--- src/rtl/piso_serializer_pkg.sv ---
// Shared types and defaults for the parallel-in/serial-out serializer.
// The state encoding lives here so the top level and the sub-module use the same values.
package piso_serializer_pkg;

    typedef enum logic {
        ST_IDLE  = 1'b0,
        ST_SHIFT = 1'b1
    } state_e;

    localparam int DEFAULT_WIDTH = 8;

    // Width of the bit counter for a word of w bits.
    function automatic int cnt_width(input int w);
        return $clog2(w);
    endfunction

endpackage

--- src/rtl/piso_serializer_if.sv ---
// Load handshake and serial output bundle for piso_serializer.
// The master modport is the upstream driver and the slave modport is the serializer.
interface piso_serializer_if
    import piso_serializer_pkg::*;
#(
    parameter int WIDTH = DEFAULT_WIDTH
) ();

    logic             load_valid;
    logic             load_ready;
    logic [WIDTH-1:0] load_data;
    logic             shift_en;
    logic             sout;
    logic             sout_valid;
    logic             sout_last;
    logic             busy;

    modport master (
        output load_valid, load_data, shift_en,
        input  load_ready, sout, sout_valid, sout_last, busy
    );

    modport slave (
        input  load_valid, load_data, shift_en,
        output load_ready, sout, sout_valid, sout_last, busy
    );

endinterface

--- src/rtl/piso_serializer_bit_counter.sv ---
// Counts from 0 up to WIDTH-1 and saturates there. It provides clear, enable and a
// registered terminal-count flag, so sout_last comes straight from a flop.
module bit_counter
    import piso_serializer_pkg::*;
#(
    parameter int WIDTH = DEFAULT_WIDTH,
    parameter int CW    = cnt_width(WIDTH)
) (
    input  logic          clk,
    input  logic          reset_n,
    input  logic          clear,
    input  logic          en,
    output logic [CW-1:0] count,
    output logic          tc
);

    localparam logic [CW-1:0] LAST = CW'(WIDTH - 1);

    logic [CW-1:0] count_q, count_d;
    logic          tc_q, tc_d;

    always_comb begin
        count_d = count_q;
        if (clear) begin
            count_d = '0;
        end else if (en && (count_q != LAST)) begin
            count_d = count_q + 1'b1;
        end
        tc_d = (count_d == LAST);
    end

    always_ff @(posedge clk or negedge reset_n) begin
        if (!reset_n) begin
            count_q <= '0;
            tc_q    <= 1'b0;
        end else begin
            count_q <= count_d;
            tc_q    <= tc_d;
        end
    end

    assign count = count_q;
    assign tc    = tc_q;

endmodule

--- src/rtl/piso_serializer.sv ---
// Parallel-in/serial-out shifter. It takes a WIDTH-bit word over a valid/ready load
// and sends it one bit per shift_en cycle, with no gap between back-to-back words.
module piso_serializer
    import piso_serializer_pkg::*;
#(
    parameter int WIDTH     = DEFAULT_WIDTH,
    parameter bit MSB_FIRST = 1'b1
) (
    input logic               clk,
    input logic               reset_n,
    piso_serializer_if.slave  bus
);

    localparam int CW = cnt_width(WIDTH);

    state_e           state_q, state_d;
    logic [WIDTH-1:0] sreg_q, sreg_d;
    logic [WIDTH-1:0] sreg_shifted;
    logic [CW-1:0]    count;
    logic             cnt_tc;
    logic             cnt_clear;
    logic             cnt_en;
    logic             ready_int;
    logic             sout_bit;

    // The output end of the shift register depends on the bit order.
    generate
        if (MSB_FIRST) begin : g_msb
            assign sreg_shifted = {sreg_q[WIDTH-2:0], 1'b0};
            assign sout_bit     = sreg_q[WIDTH-1];
        end else begin : g_lsb
            assign sreg_shifted = {1'b0, sreg_q[WIDTH-1:1]};
            assign sout_bit     = sreg_q[0];
        end
    endgenerate

    bit_counter #(
        .WIDTH (WIDTH),
        .CW    (CW)
    ) u_bit_counter (
        .clk     (clk),
        .reset_n (reset_n),
        .clear   (cnt_clear),
        .en      (cnt_en),
        .count   (count),
        .tc      (cnt_tc)
    );

    // A new word is accepted when the block is idle, or when the last bit is consumed.
    assign ready_int = (state_q == ST_IDLE) ||
                       ((state_q == ST_SHIFT) && cnt_tc && bus.shift_en);

    always_comb begin
        state_d   = state_q;
        sreg_d    = sreg_q;
        cnt_clear = 1'b0;
        cnt_en    = 1'b0;
        case (state_q)
            ST_IDLE: begin
                cnt_clear = 1'b1;
                if (bus.load_valid) begin
                    sreg_d  = bus.load_data;
                    state_d = ST_SHIFT;
                end
            end
            ST_SHIFT: begin
                if (bus.shift_en) begin
                    if (!cnt_tc) begin
                        sreg_d = sreg_shifted;
                        cnt_en = 1'b1;
                    end else begin
                        cnt_clear = 1'b1;
                        if (bus.load_valid) begin
                            sreg_d = bus.load_data;
                        end else begin
                            // Clearing the register keeps sout at 0 while idle.
                            sreg_d  = '0;
                            state_d = ST_IDLE;
                        end
                    end
                end
            end
            default: begin
                state_d = ST_IDLE;
                sreg_d  = '0;
            end
        endcase
    end

    always_ff @(posedge clk or negedge reset_n) begin
        if (!reset_n) begin
            state_q <= ST_IDLE;
            sreg_q  <= '0;
        end else begin
            state_q <= state_d;
            sreg_q  <= sreg_d;
        end
    end

    assign bus.load_ready = reset_n && ready_int;
    assign bus.sout       = sout_bit;
    assign bus.sout_valid = (state_q == ST_SHIFT);
    assign bus.busy       = (state_q == ST_SHIFT);
    assign bus.sout_last  = cnt_tc;

    logic unused_count;
    assign unused_count = ^count;

endmodule

--- src/flat_wrapper.sv ---
// flat-port wrapper written by rule: the top's interface ports become plain ports
module piso_serializer_flat import piso_serializer_pkg::*;
#(
    parameter int WIDTH     = DEFAULT_WIDTH,
    parameter bit MSB_FIRST = 1'b1
)
  (clk, reset_n, bus_load_valid, bus_load_data, bus_shift_en, bus_load_ready, bus_sout, bus_sout_valid, bus_sout_last, bus_busy);
  piso_serializer_if #(.WIDTH(WIDTH)) bus_i ();
  input logic clk;
  input logic reset_n;
  input wire logic [$bits(bus_i.load_valid)-1:0] bus_load_valid;
  input wire logic [$bits(bus_i.load_data)-1:0] bus_load_data;
  input wire logic [$bits(bus_i.shift_en)-1:0] bus_shift_en;
  output wire logic [$bits(bus_i.load_ready)-1:0] bus_load_ready;
  output wire logic [$bits(bus_i.sout)-1:0] bus_sout;
  output wire logic [$bits(bus_i.sout_valid)-1:0] bus_sout_valid;
  output wire logic [$bits(bus_i.sout_last)-1:0] bus_sout_last;
  output wire logic [$bits(bus_i.busy)-1:0] bus_busy;
  assign bus_i.load_valid = bus_load_valid;
  assign bus_i.load_data = bus_load_data;
  assign bus_i.shift_en = bus_shift_en;
  assign bus_load_ready = bus_i.load_ready;
  assign bus_sout = bus_i.sout;
  assign bus_sout_valid = bus_i.sout_valid;
  assign bus_sout_last = bus_i.sout_last;
  assign bus_busy = bus_i.busy;
  piso_serializer #(.WIDTH(WIDTH), .MSB_FIRST(MSB_FIRST)) u_core (.clk(clk), .reset_n(reset_n), .bus(bus_i));
endmodule
--- config.mk ---
export PLATFORM = asap7
export DESIGN_NAME = piso_serializer_flat
export DESIGN_NICKNAME = d
export VERILOG_FILES = /design/src/rtl/piso_serializer_pkg.sv /design/src/rtl/piso_serializer_if.sv /design/src/rtl/piso_serializer_bit_counter.sv /design/src/rtl/piso_serializer.sv /design/src/flat_wrapper.sv
export SDC_FILE = /design/constraint.sdc
export NUM_CORES = 1
export LEC_CHECK = 0
export BUFFER_PORTS_ARGS = -buffer_cell BUFx2_ASAP7_75t_R
export CORE_MARGIN = 3
export CORE_UTILIZATION = 43
export CORNER = TC
export CTS_CLUSTER_SIZE = 30
export DETAILED_ROUTE_END_ITERATION = 10
export MAX_ROUTING_LAYER = M5
export PLACE_DENSITY = 0.66
export SLEW_MARGIN = 20
export SYNTH_ARGS = -nofsm -noshare
export SYNTH_HDL_FRONTEND = slang
export SYNTH_HIERARCHICAL = 1
export SYNTH_MINIMUM_KEEP_SIZE = 0
export SYNTH_SLANG_ARGS = --single-unit
--- constraint.sdc ---
# times in ps, capacitances in fF
create_clock -name clk -period 300 [get_ports clk]
set_input_delay 0 -clock clk [delete_from_list [all_inputs] [get_ports clk]]
set_output_delay 0 -clock clk [all_outputs]
set_load 5 [all_outputs]
**After elaboration in Yosys (flattened, before gate mapping)**

Index checks and enable logic that the tools add are counted.

- Register bits after elaboration: 13
- Input port bits: 12
- Logic and storage cells: 33

- $add $sub $neg: 1
- Equality and inequality tests: 4
- Muxes and demuxes: 17
- Bitwise logic cells: 1
- Reduce and logical (&&, ||, !) cells: 6

Operator list:

| cell | count |
|---|---|
| $mux 8 | 4 |
| $pmux 8 s2 | 1 |
| $mux 1 | 8 |
| $mux 3 | 2 |
| $logic_and 1x1->1 | 4 |
| $ne 2x2->1 const B | 2 |
| $pmux 1 s2 | 2 |
| $add 3x1->3 const B | 1 |
| $eq 3x3->1 const B | 1 |
| $ne 3x3->1 const B | 1 |
| $reduce_and 2->1 | 1 |
| $logic_or 1x1->1 | 1 |
| $not 1->1 | 1 |

**Longest topological paths before layout**

Gate-level depths: netlist of the first run.

- Word-level depth: 7
- Gate-level depth with buffers: 7

**Modules after synthesis**

The synthesis of the first run kept the hierarchy.

Modules (own cells, without submodules):

| module | times used | cells each | area an instance (µm²) | seq. area each (µm²) |
|---|---|---|---|---|
| piso_serializer | 1 | 67 | 8.515 | 3.412 |
| bit_counter | 1 | 20 | 2.843 | 1.516 |

**Worst setup path after synthesis of the first run**

No wires, ideal clock.

- Path type: flip-flop to flip-flop
- From: register u_core.state_q, in the netlist u_core/bus.busy
- To: register u_core.u_bit_counter.tc_q, in the netlist u_core/u_bit_counter/tc
- Arrival: 222.8 ps
- Required time: 271.7 ps
- Slack: 48.9 ps
- Cell stages (with the launch flop): 7
- Buffers on the path: 1
- Clock period less this slack: 251.1 ps
- Path through: DFFASRHQNx1 BUFx2 INVx1 AND3x1 INVx1 AO21x1 NOR3x1

- Longest elaborated chain between the ends: 5

Ends and longest elaborated chain:

| item | line | RTL |
|---|---|---|
| from (decl) | piso_serializer.sv:16 | `state_e state_q, state_d;` |
| from (signal assigned) | piso_serializer.sv:95 | `state_q <= state_d;` |
| $mux 1 | piso_serializer.sv:58 | `case (state_q)` |
| via u_core.cnt_en | piso_serializer.sv:22 | `logic cnt_en;` |
| $logic_and 1x1->1 | piso_serializer_bit_counter.sv:26 | `end else if (en && (count_q != LAST)) begin` |
| $mux 3 | piso_serializer_bit_counter.sv:26 |  |
| $mux 3 | piso_serializer_bit_counter.sv:24 | `if (clear) begin` |
| $eq 3x3->1 | piso_serializer_bit_counter.sv:29 | `tc_d = (count_d == LAST);` |
| via u_core.u_bit_counter.tc_d | piso_serializer_bit_counter.sv:20 | `logic tc_q, tc_d;` |
| to (signal assigned) | piso_serializer_bit_counter.sv:38 | `tc_q <= tc_d;` |
| to (decl) | piso_serializer_bit_counter.sv:20 |  |

The timed path passes the listed nets, and every way through them passes these cells.
A chain may end at the register's enable or synchronous reset.

**Worst setup path in the final report of the first run**

- From: register u_core.state_q, in the netlist u_core/bus.busy
- To: output bus_load_ready

- Longest elaborated chain between the ends: 4

Ends and longest elaborated chain:

| item | line | RTL |
|---|---|---|
| $logic_and 1x1->1 (2 in series) | piso_serializer.sv:51 | `((state_q == ST_SHIFT) && cnt_tc && bus.shift_en);` |
| $logic_or 1x1->1 * | piso_serializer.sv:50 | `assign ready_int = (state_q == ST_IDLE) \|\|` |
| $logic_and 1x1->1 * | piso_serializer.sv:100 | `assign bus.load_ready = reset_n && ready_int;` |
| to (decl) | flat_wrapper.sv:14 | `output wire logic [$bits(bus_i.load_ready)-1:0] bus_load_ready;` |

Every way passes the cells marked *; elsewhere a longest branch is shown, timed or not.

==> flow_summary.ini, run 1 <==
[run_status]
status = completed

[timing]
hold_violations = 0
tns_ps = 0
worst_slew_pin_slew_ps = 94.7
fin_skew_ps = 2.55
relSlewSlack = 0.704
fmax_ghz = 4.23
fin_crit_ps = 236
final_max_slew_viol_count = 0
hold_ws_ps = 6.47
rsz0062_at_grt = false
fin_crit_sh = 0.788
setup_viol = 0

[yosys]
ys_ff_latch = 13
synthAdderAreaFrac = 0
synth-compound-area-share = 0.289
synth_comb_area_leader = compound AO/OA/AOI/OAI gates
synth_area_leader_cell = DFFASRHQNx1
syn_area_per_cell_um2 = 0.131
yosys.cell_types.count = 23
synthXorXnorAreaFrac = 0
synth_ff_type = DFFASRHQNx1
ys_top_cells_by_count = INVx1 (16), DFFASRHQNx1 (13), OA211x2 (9)
synth_area_um2 = 11.4
synthArstFlopShare = 1.00
yosys_warnings = 34
netlist.area_leader.share = 0.434
yosys.area_share.simple = 0.145
ys_top_cells_by_area = DFFASRHQNx1 (43%), OA211x2 (9.2%), AOI21x1 (8.2%)
synth.most_common_cell = INVx1
seq_area_frac_synth = 0.434
synthCells = 87

[worst_setup_path]
cp.buffers_inverters = 2
cp_slowest_cell = DFFASRHQNx1
rr_endpoint = u_core/sreg_q[0]
worstSetupPathType = register to output pin
r2r_slack_ps = 80
slowest_delay_ps = 63
r2r_cells = 4
worstPathRequired_ps = 300
cp-end-kind = output pin
cp_top_family = buffers and inverters
cp-start-kind = register
reg2reg_from = u_core/bus.busy
critPathLaunch = u_core/bus.busy
crit_path_cell_trace = BUFx3 > AO21x1 > AND2x2 > BUFx2
critPathArrivalTime_ps = 236
cp_max_fo = 19

[place]
placed_cells = 146
gp_congestion = 0.485
io_buffer_count = 16
dpl.hpwl_um = 178

[cells_and_area]
nets = 141
layoutNonFillerInstCount = 164
fillerInstances = 143
antennaDiodeCount = 0
synthToLayoutAreaGrowth_pct = 32.2
drive_gt1_frac = 0.469
post-route-util = 0.609

[cts]
cts_setup_buffers = 0
cts_sinks = 13
htreeDepth = 1
cts_buffers = 3
cts_tree = built
cts.hold.buffers_added = 14
clk_pin_slew_worst_paths_ps = 24
post_cts_resized = 0
clk_latency_ps = 42
cts_max_path_buffers = 2
root_buffer = BUFx2

[min_path]
hold_class = input pin to asynchronous set/reset pin

[pwr]
ir_drop_mv = 7.10
power_density_nw_per_um2 = 19600
power.static_leakage_nw = 10.2

[drt]
post_drt_wl_per_cell_um = 1.46
wl_m2_um = 94
routed-wl-m3_um = 95
drtPass1Iterations = 2
drt-initial-drc-count = 16
vias = 855
routed_wl_um = 239
wl_m4_um = 33
drc_errors = 0
ant_nets = 0
vias_per_cell = 5.21

[floorplan]
io_pins = 17
die_w_um = 11.1
fp.dieH_um = 11.1
initial_core_util = 0.460
die-area_um2 = 124
rows = 18
core_um2 = 24.7

[grt]
grt_max_degree = 20
grt_pass1_vias = 849
overflow = 0
grt_pass1_wl_um = 389
track_usage = 0.0325

[run]
drv_cap = 0
-- metal layers --
metal  vias up  part of all wire  track usage
M7           -                 0            -
M2         454              0.39       0.0513
M6           0                 0            -
M3          37              0.40       0.0392
M4          10              0.14       0.0213
M1         354                 -            -
M5           0             0.059       0.0130
-- worst max-delay path by stage --
stage	endpoint	slack, ps	cells after the start
2_1_floorplan	u_core/u_bit_counter/tc	49	6
3_3_place_gp	u_core/u_bit_counter/tc	80	6
3_5_place_dp	u_core/u_bit_counter/tc	76	6
4_1_cts	bus_load_ready	62	4
5_1_grt	bus_load_ready	54	4
6_report	bus_load_ready	64	4
-- worst reg2reg max path, stage by stage (launching register included) --
cell and delay [ps]:
DFFASRHQNx1 63, BUFx3 39, NAND2x2 30, OAI21x1 44, AO21x2 41
-- sequential cells by signal (all words and copies together) (netlist names) --
name / cells
u_core/u_bit_counter/tc: 1
u_core/bus.busy: 1
u_core/sreg_q: 8
u_core/u_bit_counter/count: 3
-- logic make-up after synthesis --
kind of cell	after synthesis
AND/OR/NAND/NOR	17
buffers and inverters	25
AO/OA/AOI/OAI	30
flip-flops	13
other	2
-- report_power, final --
group          internal (W)  switching (W)  leakage (nW)
Clock             0.0000135      0.0000167         0.273
Sequential        0.0000858      0.0000181          2.33
Combinational     0.0000820      0.0000782          7.63
Total              0.000181       0.000113          10.2
-- final cells by class --
type | instances | area, µm² | area share
timing repair buffer | 31 | 2.27 | 0.151
clock buffer | 4 | 0.292 | 0.0194
tap | 36 | 1.05 | 0.0699
sequential | 13 | 4.93 | 0.328
inverter | 20 | 0.977 | 0.0650
multi-input combinational | 47 | 4.93 | 0.328
tie | 13 | 0.569 | 0.0379
-- stage by stage --
stage,worst slack [ps],power [W],instance area (µm²)
after floorplan,48.9,0.000246,11.8
after global placement,79.7,0.000262,13.7
after detailed placement,76.0,0.000263,13.7
after CTS,61.8,0.000297,15.0
after global routing,53.8,0.000308,15.0
final,63.7,0.000294,15.0
-- layout by cell type, fill, tap and decap left out, types with 2 or more instances in the layout --
master and instances:
DFFASRHQNx1 13, TIEHIx1 13, AO21x1 3, INVx2 2, AOI21x1 8, INVx1 16, OR3x1 7, OA211x2 9
NOR2x1 2, OA21x2 8, AND3x1 2, BUFx2 34
Power figures use the tool's default switching activity.
==> run 2: changes to the inputs <==
ABC_AREA = 1   (was unset)
PLACE_DENSITY = 0.67   (was 0.66)
clock period = 207 ps   (was 300 ps; I/O delays follow)
==> run 2 against run 1 <==
Net effect: the flow now finishes with violations (negative setup slack); first-iteration DRC count fell by 19%; cell count up 20%; cell area rose by 30%; register-to-register slack got worse by 89 ps; global-route usage is 0.15 points higher; clock power up 46%; synthesized cell count is 11% higher; non-clock buffer count up 19; combinational power increased by 78%; worst hold slack got worse by 1.1 ps.
==> flow_summary.ini, run 2 <==
[grt]
grt_max_degree = 14
grt_pass1_vias = 1025
grt_pass1_wl_um = 464
track_usage = 0.0341
overflow = 0

[drt]
routed_wl_um = 280
post_drt_wl_per_cell_um = 1.42
vias_per_cell = 5.03
drtPass1Iterations = 2
vias = 991
drc_errors = 0
ant_nets = 0
drt-initial-drc-count = 13

[cts]
clk_pin_slew_worst_paths_ps = 25
clk_latency_ps = 41
cts_tree = built
cts_buffers = 3
cts_max_path_buffers = 2
root_buffer = BUFx2
cts_sinks = 13
htreeDepth = 1

[cells_and_area]
final_common_cell = BUFx2
post-route-util = 0.639
largest_reg_flops = 8
antennaDiodeCount = 0
fillerInstances = 176
final_cell_mix = BUFx2 (38), AOI21x1 (17), DFFASRHQNx1 (13), TIEHIx1 (13), BUFx3 (12)
sequential_cell_area_um2 = 4.93
synthToLayoutAreaGrowth_pct = 39.4
multi_input_area_um2 = 7.44
nets = 170
regMostFlops = u_core/sreg_q
drive_gt1_frac = 0.503
stdcell_area_um2 = 19.6

[floorplan]
io_pins = 17
rows = 20
fp.dieH_um = 11.7
die-area_um2 = 137
initial_core_util = 0.459
die_w_um = 11.7
core_um2 = 30.6

[yosys]
synth_area_leader_cell = DFFASRHQNx1
synthArstFlopShare = 1.00
synth_comb_area_leader = simple AND/OR/NAND/NOR gates
syn_area_per_cell_um2 = 0.145
synth.most_common_cell = AOI21x1
synthXorXnorAreaFrac = 0
synth-compound-area-share = 0.222
ys_top_cells_by_area = DFFASRHQNx1 (35%), AOI21x1 (14%), NAND2x2 (9.3%)
ys_ff_latch = 13
yosys.area_share.simple = 0.299
synth_ff_type = DFFASRHQNx1
netlist.area_leader.share = 0.351
synthAdderAreaFrac = 0
seq_area_frac_synth = 0.351
synth_area_um2 = 14.0
synthCells = 97
ys_top_cells_by_count = AOI21x1 (17), DFFASRHQNx1 (13), INVx1 (9), NAND2x2 (9), OAI21x1 (9)
yosys_warnings = 34
yosys.cell_types.count = 24

[place]
dpl.hpwl_um = 214
io_buffer_count = 16
gp_congestion = 0.495
placed_area_um2 = 17.2

[timing]
hold_violations = 0
fin_skew_ps = 2.07
fmax_ghz = 4.52
final_max_slew_viol_count = 0
relSlewSlack = 0.792
fin_crit_sh = 1.07
setup_slack_ps = -14.2
setup_viol = 11
worst_slew_pin_slew_ps = 66.7
rsz0062_at_grt = true
fin_crit_ps = 221

[worst_setup_path]
cp-start-kind = register
worstPathRequired_ps = 207
cp_max_fo = 3
cp_slowest_cell = DFFASRHQNx1
crit_path_cell_trace = BUFx3 > INVx4 > NAND2x2 > BUFx6f > AND3x1 > BUFx3
cp-end-kind = output pin
worstSetupPathType = register to output pin
slowest_delay_ps = 63
crit_path_frequent_cell = BUFx3
critPathArrivalTime_ps = 221

[run_status]
violations = negative setup slack
status = complete, but fails checks

[pwr]
ir_drop_mv = 10.9
power.static_leakage_nw = 15.1
power_density_nw_per_um2 = 24900

[run]
drv_cap = 0

[min_path]
hold_class = input pin to register
==> run 2: changes by cell type in the layout (fill, tap and decap cells not counted), sizes merged, moves of 2 or more <==
cell / change
NAND2: +8
INV: -3
OA211: -9
OAI21: +8
AO21: -3
AOI21: +9
OA21: -8
NOR2: +9
AND3: -2
OR3: -7
NOR3: +6
BUF: +19
==> run 2: what timing repair did <==
item | CTS | global route
setup buffers | 4 | 0
pin swaps | 1 | 2
endpoints found under the hold margin | 22 | 0
resized for setup | 4 | 3
endpoints found under the setup margin | 11 | 15
hold buffers | 21 | 0
==> run 2: final timing paths <==
check,startpoint,to,slack (ps),cells past startpoint
setup / recovery,u_core/bus.busy,bus_load_ready,-14,6
hold / removal,bus_load_data[4],u_core/sreg_q[4],5,5
setup reg to reg,u_core/bus.busy,u_core/sreg_q[2],-9,7
hold reg to reg,u_core/sreg_q[7],u_core/sreg_q[7],67,3
max in group asynchronous,reset_n,u_core/u_bit_counter/count[0],178,4
min in group asynchronous,reset_n,u_core/sreg_q[3],7,4
==> run 2: power by group <==
| group | switching, W | leakage (nW) | internal, W |
|---|---|---|---|
| Clock | 0.0000247 | 0.273 | 0.0000196 |
| Combinational | 0.000167 | 12.5 | 0.000119 |
| Sequential | 0.0000360 | 2.33 | 0.000121 |
| Total | 0.000227 | 15.1 | 0.000259 |
==> run 2: cell families (layout without fill, tap and decap cells) <==
logic type / Yosys count / count (layout)
simple gates: 33 / 33
buf+inv: 22 / 71
compound gates: 27 / 27
other cells: 2 / 13
flops: 13 / 13
==> run 2: critical path: cells and delay by family, from the launching register on <==
kind / cells / cell delay [ps]
DFF: 1 / 63
buffers and inverters: 4 / 76
and+or+nand+nor: 2 / 40
==> run 2: routing by layer <==
layer | track usage | wire [µm] | vias up
M5 | 0.0132 | 21 | 0
M1 | - | - | 409
M4 | 0.0134 | 26 | 12
M2 | 0.0547 | 103 | 535
M7 | - | 0 | -
M3 | 0.0472 | 129 | 35
M6 | - | 0 | 0
==> run 2: metrics by stage <==
stage	setup WS, ps	hold slack, ps	TNS (ps)	std cells	total power [W]
after global placement	-5.75	8.32	-19.2	168	0.000431
after detailed placement	-5.80	8.98	-31.4	168	0.000434
after floorplan	-31.4	-21.2	-105	108	0.000397
after global routing	-23.6	5.52	-188	197	0.000507
after CTS	-14.2	4.96	-77.6	197	0.000489
final	-14.2	5.38	-83.5	197	0.000487
==> run 2: area by class of cell <==
class,count,share of cell area
Tie cell,13,0.0291
Multi-Input combinational cell,60,0.380
Tap cell,40,0.0596
Timing Repair Buffer,50,0.210
Sequential cell,13,0.252
Clock buffer,4,0.0149
Inverter,17,0.0544
==> run 3: changes to the inputs <==
PLACE_DENSITY = 0.68   (was 0.67)
SKIP_CTS_REPAIR_TIMING = 1   (was unset)
SYNTH_HIERARCHICAL = unset   (was 1)
SYNTH_MINIMUM_KEEP_SIZE = unset   (was 0)
==> run 3 against run 2 <==
Net effect: the run now ends clean; total power is 18% lower; area after synthesis is 19% lower; register-to-register slack improved by 10 ps; synthesized cell count fell by 11%; clock skew is essentially flat; sequential share of layout area is 4.9 points higher; combinational power shrank 25%; die area shrank 9.4%; flip-flop and latch count stayed put; setup slack improved by 15 ps.
==> flow_summary.ini, run 3 <==
[pwr]
power_frac_seq = 0.357
p_comb_frac = 0.533
power.static_leakage_nw = 11.8
pwr-share-clk = 0.110
power_density_nw_per_um2 = 24400
ir_drop_mv = 9.99
p_switching_w = 0.000169
switching_share = 0.424
p_int_w = 0.000230

[place]
gp_congestion = 0.461
dpl.hpwl_um = 180
placed_area_um2 = 14.2
io_buffer_count = 16
post-place-ws_ps = -1.38

[floorplan]
initial_core_util = 0.463
fp.dieH_um = 11.2
io_pins = 17
die-area_um2 = 124
core_um2 = 24.7
rows = 18
die_w_um = 11.2

[timing]
setup_slack_ps = 1.31
final_max_slew_viol_count = 0
fin_skew_ps = 2.07
fin_crit_sh = 0.994
hold_violations = 0
setup_viol = 0
rsz0062_at_grt = true
fin_crit_ps = 206
worst_slew_pin_slew_ps = 83.5
fmax_ghz = 4.86
relSlewSlack = 0.739

[yosys]
synth_ff_type = DFFASRHQNx1
ys_ff_latch = 13
yosys_warnings = 1
syn_area_per_cell_um2 = 0.133
ys_top_cells_by_area = DFFASRHQNx1 (43%), NOR2x1 (8.4%), AOI21x1 (8.2%)
netlist.area_leader.share = 0.432
synthCells = 86
synth_area_um2 = 11.4
yosys.cell_types.count = 19
ys_top_cells_by_count = INVx1 (15), DFFASRHQNx1 (13), NOR2x1 (11)
seq_area_frac_synth = 0.432
synth.most_common_cell = INVx1
synthArstFlopShare = 1.00
synth_area_leader_cell = DFFASRHQNx1

[worst_setup_path]
critPathArrivalTime_ps = 231
slowest_delay_ps = 63
worstPathRequired_ps = 233
worstSetupPathType = register to register
cp-end-kind = register
reg2reg_from = u_core.bus.busy
crit_path_cell_trace = BUFx3 > INVx4 > OAI21x1 > BUFx3 > AOI21x1 > OAI21x1 > NOR3x1
cp_max_fo = 4
cp.buffers_inverters = 3
critPathLaunch = u_core.bus.busy
cp-start-kind = register
cp_top_family = flip-flops
cp_slowest_cell = DFFASRHQNx1
r2r_slack_ps = 1

[cts]
clk_latency_ps = 41
cts_buffers = 3
cts_sinks = 13
root_buffer = BUFx2
htreeDepth = 1
cts_max_path_buffers = 2
cts_tree = built
clk_pin_slew_worst_paths_ps = 24

[cells_and_area]
largest_reg_flops = 8
fillerInstances = 150
sequential_cell_area_um2 = 4.93
regMostFlops = u_core.sreg_q
final_common_cell = BUFx2
nets = 155
multi_input_area_um2 = 5.34
stdcell_area_um2 = 16.4
drive_gt1_frac = 0.444
post-route-util = 0.663
final_cell_mix = BUFx2 (39), INVx1 (14), DFFASRHQNx1 (13), TIEHIx1 (13), NOR2x1 (11)
antennaDiodeCount = 0
synthToLayoutAreaGrowth_pct = 43.3

[drt]
drt-initial-drc-count = 6
routed.top_layer = M5
vias = 882
ant_nets = 0
wl_m4_um = 26
post_drt_wl_per_cell_um = 1.43
vias_per_cell = 4.96
routed_wl_um = 255
drc_errors = 0
routed-wl-m3_um = 108
drtPass1Iterations = 4
wl_m2_um = 101

[grt]
overflow = 0
grt_pass1_vias = 753
grt_pass1_wl_um = 364
track_usage = 0.0297
grt_max_degree = 17

[run_status]
status = completed

[min_path]
min_from = bus_shift_en
hold_class = input pin to register

[run]
drv_cap = 0
[run 3: cells by family (layout without fill, tap and decap cells)]
family / Yosys count / after routing / synth area share
AND/OR/NAND/NOR: 28 / 28 / 0.240
AO/OA/AOI/OAI: 23 / 24 / 0.220
buffers and inverters: 21 / 64 / 0.105
flip-flops: 13 / 13 / 0.432
other: 1 / 13 / 0.00383
[run 3: worst min-delay path, cell delays in order]
cell and delay (ps):
BUFx2 22, NAND3x1 13, OAI21x1 15, NOR2x1 10
[run 3: metal layers]
layer,GRT usage,vias to the layer above
M1,-,363
M2,0.0513,460
M3,0.0368,50
M4,0.0139,9
M5,0.0107,0
M6,-,0
M7,-,-
[run 3: power groups by stage]
stage | Combinational (W) | Sequential, W | Clock [W]
after detailed placement | 0.000197 | 0.000144 | 0
after global placement | 0.000194 | 0.000144 | 0
after CTS | 0.000197 | 0.000142 | 0.0000439
after global routing | 0.000224 | 0.000145 | 0.0000464
after floorplan | 0.000165 | 0.000144 | 0
final | 0.000213 | 0.000143 | 0.0000438
[run 3: layout make-up]
| class | count | share of cell area |
|---|---|---|
| well taps | 36 | 0.0642 |
| flip-flops and latches | 13 | 0.301 |
| clock buffers | 4 | 0.0178 |
| inverters | 17 | 0.0499 |
| tie cells | 13 | 0.0348 |
| multi-input cells | 52 | 0.326 |
| repair buffers | 43 | 0.206 |
[run 3: worst paths after layout]
| kind | end | cells after the start |
|---|---|---|
| setup / recovery | u_core.u_bit_counter.tc | 7 |
| hold / removal | u_core.u_bit_counter.count[1] | 4 |
| setup reg to reg | u_core.u_bit_counter.tc | 7 |
| hold reg to reg | u_core.sreg_q[7] | 3 |
| max in group asynchronous | u_core.u_bit_counter.tc | 4 |
| min in group asynchronous | u_core.sreg_q[5] | 4 |
[run 3: through the flow]
step / total power [W] / std cells / setup TNS (ps) / hold slack (ps)
after floorplan: 0.000309 / 98 / -13.1 / -21.2
after global placement: 0.000338 / 150 / 0 / 8.11
after detailed placement: 0.000341 / 150 / -4.28 / 8.31
after CTS: 0.000383 / 154 / -10.9 / -41.2
after global routing: 0.000415 / 178 / -58.9 / 2.24
final: 0.000399 / 178 / 0 / 3.22
